**src/rtl/bch_input_buffer.sv**
```systemverilog
// Serial BCH codeword input buffer: writes incoming bits into one of two RAM
// ping-pong buffers and hands completed codewords to the decision stage.
module bch_input_buffer #(
    parameter int m = 4,
    parameter int n = 15
) (
    input  logic         iclk,
    input  logic         ireset,
    input  logic         iclkena,
    input  logic         isop,
    input  logic         ival,
    input  logic         ieop,
    input  logic         idat,
    input  logic         ifree,
    output logic         ordy,
    output logic         owrite,
    output logic [m-1:0] owaddr,
    output logic         owptr,
    output logic         owdat,
    output logic         odata_val,
    output logic         odata_ptr,
    output logic         oerr,
    output logic         odbg_state
);

    typedef logic [m-1:0] data_t;
    typedef logic         ptr_t;
    typedef enum logic {IDLE = 1'b0, FILL = 1'b1} state_t;

    state_t     state;
    data_t      cnt;
    ptr_t       wptr;
    ptr_t       done_ptr;
    logic [1:0] used;
    logic       done_d;

    logic       wr_en;
    data_t      wr_addr;
    logic       last_bit;
    logic       complete;
    logic       frame_err;
    logic       free_ok;

    // Input handshake: a bit is taken when ival=1; a frame may only start when ordy=1.
    always_comb begin
        wr_en     = 1'b0;
        wr_addr   = '0;
        last_bit  = 1'b0;
        complete  = 1'b0;
        frame_err = 1'b0;
        if (state == IDLE) begin
            wr_en = ival && isop && ordy;
        end else if (ival) begin
            wr_en = 1'b1;
            if (isop) begin
                frame_err = 1'b1;
            end else begin
                wr_addr   = cnt;
                last_bit  = (cnt == data_t'(n - 1));
                complete  = last_bit && ieop;
                // eop before the last bit, or last bit without eop
                frame_err = last_bit != ieop;
            end
        end
    end

    assign free_ok    = ifree && (used != 2'd0);
    assign ordy       = (used != 2'd2);
    assign odbg_state = (state == FILL);

    always_ff @(posedge iclk or negedge ireset) begin
        if (!ireset) begin
            state     <= IDLE;
            cnt       <= '0;
            wptr      <= 1'b0;
            used      <= 2'd0;
            done_d    <= 1'b0;
            done_ptr  <= 1'b0;
            owrite    <= 1'b0;
            owaddr    <= '0;
            owptr     <= 1'b0;
            owdat     <= 1'b0;
            odata_val <= 1'b0;
            odata_ptr <= 1'b0;
            oerr      <= 1'b0;
        end else if (iclkena) begin
            owrite <= wr_en;
            if (wr_en) begin
                owaddr <= wr_addr;
                owptr  <= wptr;
                owdat  <= idat;
            end
            oerr      <= frame_err;
            done_d    <= complete;
            odata_val <= done_d;
            odata_ptr <= done_ptr;
            if (complete) begin
                done_ptr <= wptr;
                wptr     <= ~wptr;
            end
            if (complete && !free_ok)
                used <= used + 2'd1;
            else if (!complete && free_ok)
                used <= used - 2'd1;
            case (state)
                IDLE: begin
                    if (wr_en) begin
                        state <= FILL;
                        cnt   <= data_t'(1);
                    end
                end
                FILL: begin
                    if (ival) begin
                        if (isop) begin
                            cnt <= data_t'(1);
                        end else if (ieop || last_bit) begin
                            state <= IDLE;
                            cnt   <= '0;
                        end else begin
                            cnt <= cnt + data_t'(1);
                        end
                    end
                end
                default: state <= IDLE;
            endcase
        end
    end

endmodule

```
**config.mk**
```make
export PLATFORM = ihp-sg13g2
export DESIGN_NAME = bch_input_buffer
export DESIGN_NICKNAME = d
export VERILOG_FILES = /design/src/rtl/bch_input_buffer.sv
export SDC_FILE = /design/constraint.sdc
export NUM_CORES = 1
export LEC_CHECK = 0
export CORE_AREA = 20 20 83 86
export DETAILED_ROUTE_END_ITERATION = 10
export DIE_AREA = 0 0 103 106
export DONT_BUFFER_PORTS = 1
export PLACE_DENSITY = 0.68
export RECOVER_POWER = 25
export SLEW_MARGIN = 10
export SYNTH_ARGS = -nofsm -noshare
export SYNTH_HDL_FRONTEND = slang
export SYNTH_SLANG_ARGS = --single-unit
```
**constraint.sdc**
```tcl
create_clock -name iclk -period 1.6 [get_ports iclk]
set_clock_uncertainty 0.1 [all_clocks]
set_input_delay 0.32 -clock iclk [delete_from_list [all_inputs] [get_ports iclk]]
set_output_delay 0.32 -clock iclk [all_outputs]
set_load 0.01 [all_outputs]
```
==> run_results.csv, run 1 <==
group,metric,value,unit
drt,wl,3110,microns
worst_setup_path,path_buf_inv,0,
power_and_ir_drop,powerDensity,512,nW/um^2
synth,synthCells,108,
worst_setup_path,endpoint,"used[1]$_DFFE_PN0P_",
worst_setup_path,reg2reg_to,"used[1]$_DFFE_PN0P_",
job,max_cap_viol_count,0,
clock_network,hold_buffers,0,
drt,detail-route-antenna-nets,0,
floorplanning,die_w,103,microns
place,place_congestion,0.508,
sta,timing.final.hold_violations,0,
worst_setup_path,cp.arrival,1.23,ns
clock_network,clock-sinks,20,
sta,drv_fanout,0,
worst_setup_path,crit_path_start,"odbg_state$_DFFE_PN0P_",
finish,fill_cells,224,
place,dp_cells,106,
grt,grt_overflow,0,
worst_setup_path,rr_worst_depth,4,
drt,drt-initial-drc-count,28,
grt,antenna_found_initial,0,
power_and_ir_drop,ir_drop,1200,uV
floorplanning,rows,16,
drt,metal4_length,43,microns
grt,grt_pass1_wl,5130,microns
synth,yosys.area.top_type,"dfrbpq_1",
sta,fmax,788,MHz
clock_network,cts_buffer_depth,2,
synth,synth_seq_area_share,52.5,%
sta,setup_viol_count_final,0,
floorplanning,die_h,106,microns
drt,vias,780,
sta,fin_crit_sh,79.3,%
grt,grt_max_degree,21,
worst_setup_path,end_kind,"flop",
drt,viasPerCell,7.03,
floorplanning,fp.coreArea,3770,sq um
clock_network,cts_buffers,5,
synth,ys.flop_type,"dfrbpq_1",
worst_setup_path,worstReg2RegStart,"odbg_state$_DFFE_PN0P_",
sta,fin_tns_setup,0,ns
status,status,"completed",
drt,drc,0,
worst_setup_path,critPathSlowestCell,"dfrbpq_1",
grt,gr-usage-all-layers,4.32,%
finish,utilization,50.1,%
drt,wl_per_cell,28.0,microns
finish,register_area,980,sq um
floorplanning,pin_count,20,
clock_network,h-tree-depth,2,
worst_setup_path,start_kind,"flop",
synth,yosysWarnings,1,
sta,drv_slew,0,
power_and_ir_drop,leakagePower,123,nW
worst_setup_path,worstPathMaxFanout,7,
finish,stdcell_count,111,
drt,dr_wl_metal3,1440,microns
worst_setup_path,critPathTopFamily,"simple AND/OR/NAND/NOR gates",
worst_setup_path,crit_cells,4,
hold_path,min_path_type,"in -> reg",
sta,rsz0062_at_grt,"false",
synth,synth_top_area_share,52.5,%
sta,min_period,1.27,ns
sta,slew_headroom,88.6,%
drt,wl_metal2,1620,microns
clock_network,ctsResizeCount,0,
drt,drtPass1Iterations,4,
synth,synth-seq-cells,20,
worst_setup_path,crit_type,"reg -> reg",
floorplanning,start_util,49.4,%
worst_setup_path,crit_chain,"nand3b_1 -> nor4_2 -> o21ai_1 -> a221oi_1",
floorplanning,num_tap_cells,0,
worst_setup_path,crit_required,1.56,ns
place,port_buffers,0,
grt,first_global_vias,804,
synth,synth.distinct_cells,26,
synth,synth_nets,116,
sta,worst_slew_pin_slew,0.287,ns
finish,syn_to_final_growth,1.46,%
finish,multi_input_area,806,sq um
clock_network,cts_setup_buffers,0,
synth,synth_area_leaders,"dfrbpq_1 53%, mux2_1 6.8%, o21ai_1 4.9%",
floorplanning,die_area,10900,sq um
finish,nNetsFinal,121,
synth,syn_area_per_cell,17.3,sq um
clock_network,cts-root-buf,"buf_2",
hold_path,min_from,"iclkena",
synth,synth_area,1870,sq um
clock_network,cts_tree,"built",
clock_network,clk_latency,0.19,ns
worst_setup_path,slowest_delay,0.29,ns
finish,drive_gt1_share,7.21,%
clock_network,path_clk_slew,0.07,ns
place,dp_hpwl,2390,microns
finish,num_antenna_cells,0,
hold_path,min_path_cells,1,
worst_setup_path,r2r_slack,0.33,ns
## worst register-to-register path: stages, from the launching register on
cell,delay [ns]
dfrbpq_1,0.29
nand3b_1,0.26
nor4_2,0.22
o21ai_1,0.12
a221oi_1,0.15
## state kept, by name, indices dropped and copies added, names as in the netlist
signal,flops
done_d,1
used,2
owdat,1
done_ptr,1
odata_ptr,1
wptr,1
odata_val,1
cnt,4
owaddr,4
owrite,1
odbg_state,1
owptr,1
oerr,1
## cells in the mapped netlist, types with 2 or more instances
cell type	n
nor2_1	4
nor3_1	2
nand3b_1	2
a21oi_1	3
nor4_1	4
nand3_1	4
nand2b_1	2
and2_1	6
nor2b_1	4
a221oi_1	3
dfrbpq_1	20
o21ai_1	10
a21o_1	4
xnor2_1	2
nand2_1	10
inv_1	10
buf_2	2
mux2_1	7
a22oi_1	2
## placed cells by master (no fill, tap or decap)
| cell type | instances |
|---|---|
| dfrbpq_1 | 20 |
| nor3_1 | 2 |
| a22oi_1 | 2 |
| nand3b_1 | 2 |
| or2_1 | 1 |
| a21oi_1 | 3 |
| nor4_2 | 1 |
| o21ai_1 | 10 |
| nand2b_2 | 1 |
| buf_1 | 1 |
| nor4_1 | 4 |
| nor2b_1 | 4 |
| a21o_1 | 4 |
| buf_2 | 5 |
| nand2b_1 | 2 |
| nand4_1 | 1 |
| nor2_1 | 4 |
| a221oi_1 | 3 |
| nand2_1 | 10 |
| inv_1 | 10 |
| xnor2_1 | 2 |
| and2_1 | 6 |
| nand3_1 | 4 |
| mux2_1 | 7 |
| or4_1 | 1 |
| nand2_2 | 1 |
## report_power, final
part | total [mW] | switching [mW] | internal [mW]
Combinational | 0.0627 | 0.0310 | 0.0317
Clock | 0.162 | 0.100 | 0.0622
Sequential | 0.744 | 0.0278 | 0.716
## metrics by stage
step | total power, mW | hold WS (ns) | setup WS, ns | area [sq um]
6_report | 0.969 | 0.109 | 0.332 | 1890
5_1_grt | 1.00 | 0.102 | 0.238 | 1890
4_1_cts | 0.973 | 0.113 | 0.348 | 1890
3_5_place_dp | 0.818 | 0.192 | 0.346 | 1850
3_3_place_gp | 0.815 | 0.183 | 0.396 | 1850
2_1_floorplan | 0.802 | 0.169 | 0.452 | 1870
## how the worst min path moves through the flow
stage                                        end
after floorplan               done_d$_DFFE_PN0P_
after detailed placement      done_d$_DFFE_PN0P_
after CTS                     done_d$_DFFE_PN0P_
final                         done_d$_DFFE_PN0P_
after global routing      odbg_state$_DFFE_PN0P_
after global placement          wptr$_DFFE_PN0P_
## layer usage
layer / vias to the layer above / global-route usage, % / part of all wire [%]
Metal1: 402 / - / -
Metal2: 361 / 10.8 / 52
Metal3: 17 / 6.91 / 46
Metal4: 0 / 0.138 / 1.4
Metal5: - / 0 / 0
## area by class of cell
type	count	share of cell area, %
Timing Repair Buffer	1	0.384
Multi-Input combinational cell	75	42.6
Sequential cell	20	51.8
Inverter	10	2.88
Clock buffer	5	2.40
## cells by family (layout without fill, tap and decap cells)
group	after synthesis	in the layout	share of synthesized area, %
AO/OA/AOI/OAI	22	22	12.5
buffers and inverters	13	16	4.28
multiplexers	7	7	6.81
flip-flops	20	20	52.5
XOR/XNOR	2	2	1.56
AND/OR/NAND/NOR	44	44	22.3
Note: power is estimated with default switching activity, not from simulation.
==> inputs of run 2 (changes only) <==
--- a/config.mk
+++ b/config.mk
@@ -9,7 +9,7 @@
 export DETAILED_ROUTE_END_ITERATION = 10
 export DIE_AREA = 0 0 103 106
 export DONT_BUFFER_PORTS = 1
-export PLACE_DENSITY = 0.68
+export PLACE_DENSITY = 0.71
 export RECOVER_POWER = 25
 export SLEW_MARGIN = 10
 export SYNTH_ARGS = -nofsm -noshare
==> constraint.sdc (replaced) <==
create_clock -name iclk -period 1.1 [get_ports iclk]
set_clock_uncertainty 0.1 [all_clocks]
set_input_delay 0.22 -clock iclk [delete_from_list [all_inputs] [get_ports iclk]]
set_output_delay 0.22 -clock iclk [all_outputs]
set_load 0.01 [all_outputs]
==> run 2 against run 1 <==
Net effect: flip-flop and latch count stayed put; critical path depth stayed put; sequential share of layout area is 2.6 points lower; power is 47% higher; critical path type unchanged; fmax is 23% higher; via count is 5.1% higher; register-to-register slack worse by 0.26 ns; critical endpoint is now used[0]$_DFFE_PN0P_; worst setup slack worse by 0.26 ns; highest routed layer is now Metal5.
==> run_results.csv, run 2 (synthesized netlist as in run 1, its figures left out) <==
group,metric,value,unit
status,status,"completed",
clock_network,cts_buffer_depth,2,
finish,drive_gt1_share,9.76,%
power_and_ir_drop,powerDensity,714,nW/um^2
worst_setup_path,start_kind,"flop",
sta,slew_headroom,91.5,%
job,max_cap_viol_count,0,
sta,drv_fanout,0,
sta,timing.final.hold_violations,0,
clock_network,path_clk_slew,0.06,ns
sta,worst_slew_pin_slew,0.212,ns
place,dp_hpwl,2380,microns
worst_setup_path,crit_chain,"nand3b_1 -> or4_1 -> mux2_1 -> a22oi_1",
grt,grt_overflow,0,
finish,num_antenna_cells,0,
finish,syn_to_final_growth,7.10,%
worst_setup_path,critPathSlowestCell,"or4_1",
place,placed_area,1930,sq um
clock_network,cts_tree,"built",
floorplanning,die_w,103,microns
drt,wl_per_cell,25.5,microns
clock_network,clock-sinks,20,
grt,grt_max_degree,21,
floorplanning,die_h,106,microns
place,port_buffers,0,
finish,reg_top3,"cnt (4), owaddr (4), used (2)",
drt,vias,820,
floorplanning,fp.coreArea,3770,sq um
drt,viasPerCell,6.67,
worst_setup_path,end_kind,"flop",
sta,min_period,1.03,ns
finish,nNetsFinal,133,
clock_network,hold_buffers,0,
worst_setup_path,crit_type,"reg -> reg",
drt,wl,3140,microns
grt,gr-usage-all-layers,4.31,%
power_and_ir_drop,seq_power_share,74.9,%
drt,drt-initial-drc-count,39,
drt,drc,0,
clock_network,clk_latency,0.18,ns
sta,fin_crit_sh,93.7,%
sta,setup_viol_count_final,0,
floorplanning,die_area,10900,sq um
worst_setup_path,slowest_delay,0.23,ns
worst_setup_path,cp.arrival,0.99,ns
floorplanning,start_util,49.4,%
power_and_ir_drop,switching_share,16.4,%
floorplanning,num_tap_cells,0,
power_and_ir_drop,power_frac_comb,8.7,%
power_and_ir_drop,ir_drop,3330,uV
worst_setup_path,worstPathMaxFanout,3,
power_and_ir_drop,leakagePower,119,nW
power_and_ir_drop,power_frac_clock,16.4,%
floorplanning,pin_count,20,
sta,drv_slew,0,
finish,layout_common_cells,"19 x dfrbpq_1, 13 x buf_1, 10 x nand2_1, 10 x o21ai_1, 10 x inv_1",
drt,drtPass1Iterations,4,
finish,final_common_cell,"dfrbpq_1",
power_and_ir_drop,intPower,1.19,mW
sta,fmax,970,MHz
drt,detail-route-antenna-nets,0,
clock_network,cts_buffers,5,
grt,first_global_vias,802,
floorplanning,rows,16,
finish,fin_area,2000,sq um
power_and_ir_drop,switchingPower,0.235,mW
sta,fin_tns_setup,0,ns
clock_network,h-tree-depth,2,
hold_path,min_path_type,"in -> reg",
place,place_congestion,0.517,
clock_network,cts-root-buf,"buf_2",
worst_setup_path,crit_required,1.06,ns
place,pre_cts_ws,0.0387,ns
grt,grt_pass1_wl,5020,microns
grt,antenna_found_initial,0,
sta,layout_setup_ws,0.0696,ns
[run 2: changes by cell type in the layout (fill, tap and decap cells not counted), sizes merged]
cell | before | now
buf | 6 | 18
[run 2: cell type report]
class | count | area, sq um
Sequential cell | 20 | 982
Clock buffer | 5 | 45.4
Inverter | 10 | 54.4
Multi-Input combinational cell | 75 | 822
Timing Repair Buffer | 13 | 94.3
Fill cell | 216 | 1780
[run 2: through the flow]
stage                     std cells  hold slack (ns)  power [mW]  utilization, %
after floorplan                 108            0.169        1.17               -
after global placement          117            0.185        1.20            51.1
after detailed placement        117            0.184        1.20            51.1
after CTS                       122          0.00811        1.43            52.3
after global routing            123          0.00208        1.48            52.9
final                           123           0.0130        1.43            52.9
[run 2: worst max-delay path, delay by kind of cell (launching register included)]
kind | cells | cell delay, ns
simple gates | 2 | 0.36
flops | 1 | 0.20
compound gates | 1 | 0.09
mux | 1 | 0.15
[run 2: layer usage]
layer	global-route usage, %	wire (microns)	vias up
Metal1	-	-	427
Metal2	11.1	1650	380
Metal3	6.75	1430	11
Metal4	0	52	2
Metal5	0	9	-
[run 2: worst paths after layout]
path / from / to / slack [ns] / depth (start not counted)
worst max register to register: odbg_state$_DFFE_PN0P_ / used[0]$_DFFE_PN0P_ / 0.07 / 4
worst min register to register: wptr$_DFFE_PN0P_ / wptr$_DFFE_PN0P_ / 0.19 / 1
worst max-delay path: odbg_state$_DFFE_PN0P_ / used[0]$_DFFE_PN0P_ / 0.07 / 4
max in group asynchronous: ireset / owptr$_DFFE_PN0P_ / 0.84 / 0
min in group asynchronous: ireset / oerr$_DFFE_PN0P_ / 0.03 / 0
worst min-delay path: iclkena / owrite$_DFFE_PN0P_ / 0.01 / 1
[run 2: power groups by stage]
stage	Sequential (mW)	Clock (mW)	Combinational, mW
3_5_place_dp	1.08	0	0.120
3_3_place_gp	1.08	0	0.116
5_1_grt	1.07	0.268	0.138
2_1_floorplan	1.09	0	0.0810
4_1_cts	1.07	0.243	0.121
6_report	1.07	0.234	0.124
[run 2: what timing repair did]
action,4_1_cts,5_1_grt
resized for setup,0,4
setup buffers,0,1
endpoints found under the setup margin,0,9
==> inputs of run 3 (changes only) <==
--- a/config.mk
+++ b/config.mk
@@ -5,12 +5,14 @@
 export SDC_FILE = /design/constraint.sdc
 export NUM_CORES = 1
 export LEC_CHECK = 0
+export ABC_AREA = 1
 export CORE_AREA = 20 20 83 86
 export DETAILED_ROUTE_END_ITERATION = 10
 export DIE_AREA = 0 0 103 106
 export DONT_BUFFER_PORTS = 1
-export PLACE_DENSITY = 0.71
+export PLACE_DENSITY = 0.68
 export RECOVER_POWER = 25
+export REMOVE_ABC_BUFFERS = 1
 export SLEW_MARGIN = 10
 export SYNTH_ARGS = -nofsm -noshare
 export SYNTH_HDL_FRONTEND = slang
==> run 3 against run 2 <==
Net effect: the flow now finishes with violations (negative setup slack); via count decreased by 9.3%; sequential power hardly changed; critical path depth is 3 higher; flip-flop and latch count is the same; design area rose by 4.2%; clock power about the same; count of clock-buffer cells in the layout stayed put; non-clock buffer count grew 15; die area stayed put; power grew 1.8%; combinational power is 15% higher; cell count up 11%; critical endpoint is now used[1]$_DFFE_PN0P_; largest cell class unchanged; largest power group unchanged.
==> run_results.csv, run 3 <==
group,metric,value,unit
synth,synth-seq-cells,20,
clock_network,cts_buffer_depth,2,
finish,layout_common_cells,"23 x buf_1, 17 x dfrbpq_1, 12 x nand3_1, 11 x nand2_1, 11 x inv_1",
grt,grt_max_degree,21,
sta,rsz0062_at_grt,"true",
floorplanning,num_tap_cells,0,
worst_setup_path,worstPathMaxFanout,3,
floorplanning,rows,16,
power_and_ir_drop,power,1.45,mW
hold_path,min_path_type,"in -> async",
place,dp_cells,115,
finish,num_antenna_cells,0,
drt,detail-route-antenna-nets,0,
finish,stdcell_count,136,
synth,synth_commonest_cells,"20 x dfrbpq_1, 17 x nand2_1, 13 x inv_1, 12 x nand3_1, 7 x o21ai_1",
worst_setup_path,cp_common_cell,"nand2_1",
clock_network,cts_tree,"built",
sta,fin_crit_sh,100,%
sta,drv_fanout,0,
worst_setup_path,end_kind,"flop",
sta,setup_viol_count_final,1,
drt,drc,0,
place,pre_cts_ws,0.0281,ns
sta,fmax,906,MHz
synth,synth_area,1780,sq um
finish,nNetsFinal,146,
job,max_cap_viol_count,0,
sta,layout_setup_ws,-0.00352,ns
clock_network,clk_latency,0.19,ns
clock_network,h-tree-depth,2,
drt,wl,2960,microns
worst_setup_path,critPathSlowestCell,"dfrbpq_2",
power_and_ir_drop,ir_drop,7120,uV
worst_setup_path,crit_chain,"buf_2 -> o21ai_1 -> nand3_1 -> nand2b_1 -> nand2_1 -> nand2_1 -> nand2_2",
sta,slew_headroom,91.4,%
clock_network,clock-sinks,20,
synth,yosys.area.top_type,"dfrbpq_1",
worst_setup_path,crit_type,"reg -> reg",
floorplanning,pin_count,20,
drt,wl_per_cell,21.8,microns
floorplanning,fp.coreArea,3770,sq um
sta,min_period,1.10,ns
place,dp_hpwl,2130,microns
clock_network,cts-root-buf,"buf_2",
status,status,"finished with violations",
sta,worst_slew_pin_slew,0.215,ns
place,port_buffers,0,
finish,syn_to_final_growth,16.9,%
status,violations,"negative setup slack",
synth,synth_top_area_share,55.0,%
synth,synth_area_leaders,"dfrbpq_1 55%, nand2_1 6.9%, nand3_1 6.1%",
floorplanning,die_area,10900,sq um
sta,fin_tns_setup,-0.00352,ns
worst_setup_path,start_kind,"flop",
sta,drv_slew,0,
worst_setup_path,slowest_delay,0.21,ns
synth,syn_area_per_cell,17.1,sq um
synth,synthCells,104,
finish,reg_top3,"cnt (4), owaddr (4), used (2)",
drt,vias,744,
grt,first_global_vias,721,
grt,gr-usage-all-layers,3.90,%
floorplanning,die_h,106,microns
worst_setup_path,crit_required,1.08,ns
worst_setup_path,cp.arrival,1.09,ns
finish,utilization,55.1,%
sta,timing.final.hold_violations,0,
grt,grt_overflow,0,
clock_network,path_clk_slew,0.06,ns
finish,final_common_cell,"buf_1",
power_and_ir_drop,powerDensity,697,nW/um^2
power_and_ir_drop,leakagePower,118,nW
drt,drtPass1Iterations,4,
drt,drt-initial-drc-count,26,
floorplanning,die_w,103,microns
synth,ys.flop_type,"dfrbpq_1",
grt,antenna_found_initial,0,
grt,grt_pass1_wl,4430,microns
synth,synth_most_common_cell,"dfrbpq_1",
synth,yosysWarnings,1,
clock_network,cts_buffers,5,
finish,drive_gt1_share,22.1,%
floorplanning,start_util,47.2,%
place,place_congestion,0.524,
synth,synth.distinct_cells,21,
synth,synth_seq_area_share,55.0,%
drt,viasPerCell,5.47,
-- run 3: area by class of cell --
type	instances	area [sq um]
flip-flops and latches	20	985
inverters	14	85.3
clock buffers	5	45.4
repair buffers	28	241
fillers	204	1690
multi-input cells	69	724
-- run 3: worst paths after layout --
path	slack, ns	depth (start not counted)	start	to
setup / recovery	-0.004	7	used[0]$_DFFE_PN0P_	used[1]$_DFFE_PN0P_
hold reg to reg	0.20	1	wptr$_DFFE_PN0P_	wptr$_DFFE_PN0P_
setup reg to reg	-0.004	7	used[0]$_DFFE_PN0P_	used[1]$_DFFE_PN0P_
max in group asynchronous	0.48	1	ireset	cnt[2]$_DFFE_PN0P_
min in group iclk	0.05	2	iclkena	used[0]$_DFFE_PN0P_
hold / removal	0.02	0	ireset	cnt[1]$_DFFE_PN0P_
-- run 3: worst max-delay path: cells and delay by family, from the launching register on --
family / cells / cell delay [ns]
AND/OR/NAND/NOR: 5 / 0.45
flip-flops: 1 / 0.21
AO/OA/AOI/OAI: 1 / 0.16
buffers and inverters: 1 / 0.09
-- run 3: logic make-up (layout without fill, tap and decap cells) --
group                  after synthesis  in the layout  synth area share [%]
AO/OA/AOI/OAI                       12             12                  6.72
XOR/XNOR                             5              5                  4.08
buffers and inverters               15             47                  5.71
flip-flops                          20             20                  55.0
multiplexers                         5              5                  5.10
AND/OR/NAND/NOR                     47             47                  23.3
-- run 3: where the power goes --
group          switching [mW]  internal, mW  total [mW]
logic                  0.0746        0.0687       0.143
registers              0.0287          1.05        1.07
clock network           0.144        0.0904       0.234
total                   0.247          1.20        1.45
-- run 3: repair_timing --
item,in CTS,in global routing
setup buffers,0,14
resized for setup,0,14
endpoints found under the setup margin,0,15
hold buffers,0,2
endpoints found under the hold margin,0,2
-- run 3: layer usage --
layer,GRT usage [%],routed length [microns],part of all wire (%)
Metal3,7.11,1490,50
Metal4,0,15,0.51
Metal2,8.69,1450,49
Metal5,0,0,0
-- run 3: metrics by stage --
| stage | instance area (sq um) | hold WS (ns) |
|---|---|---|
| floorplan | 1760 | 0.166 |
| global placement | 1860 | 0.184 |
| detailed placement | 1860 | 0.181 |
| CTS | 1910 | 0.00127 |
| global route | 2080 | 0.000571 |
| finish | 2080 | 0.0247 |
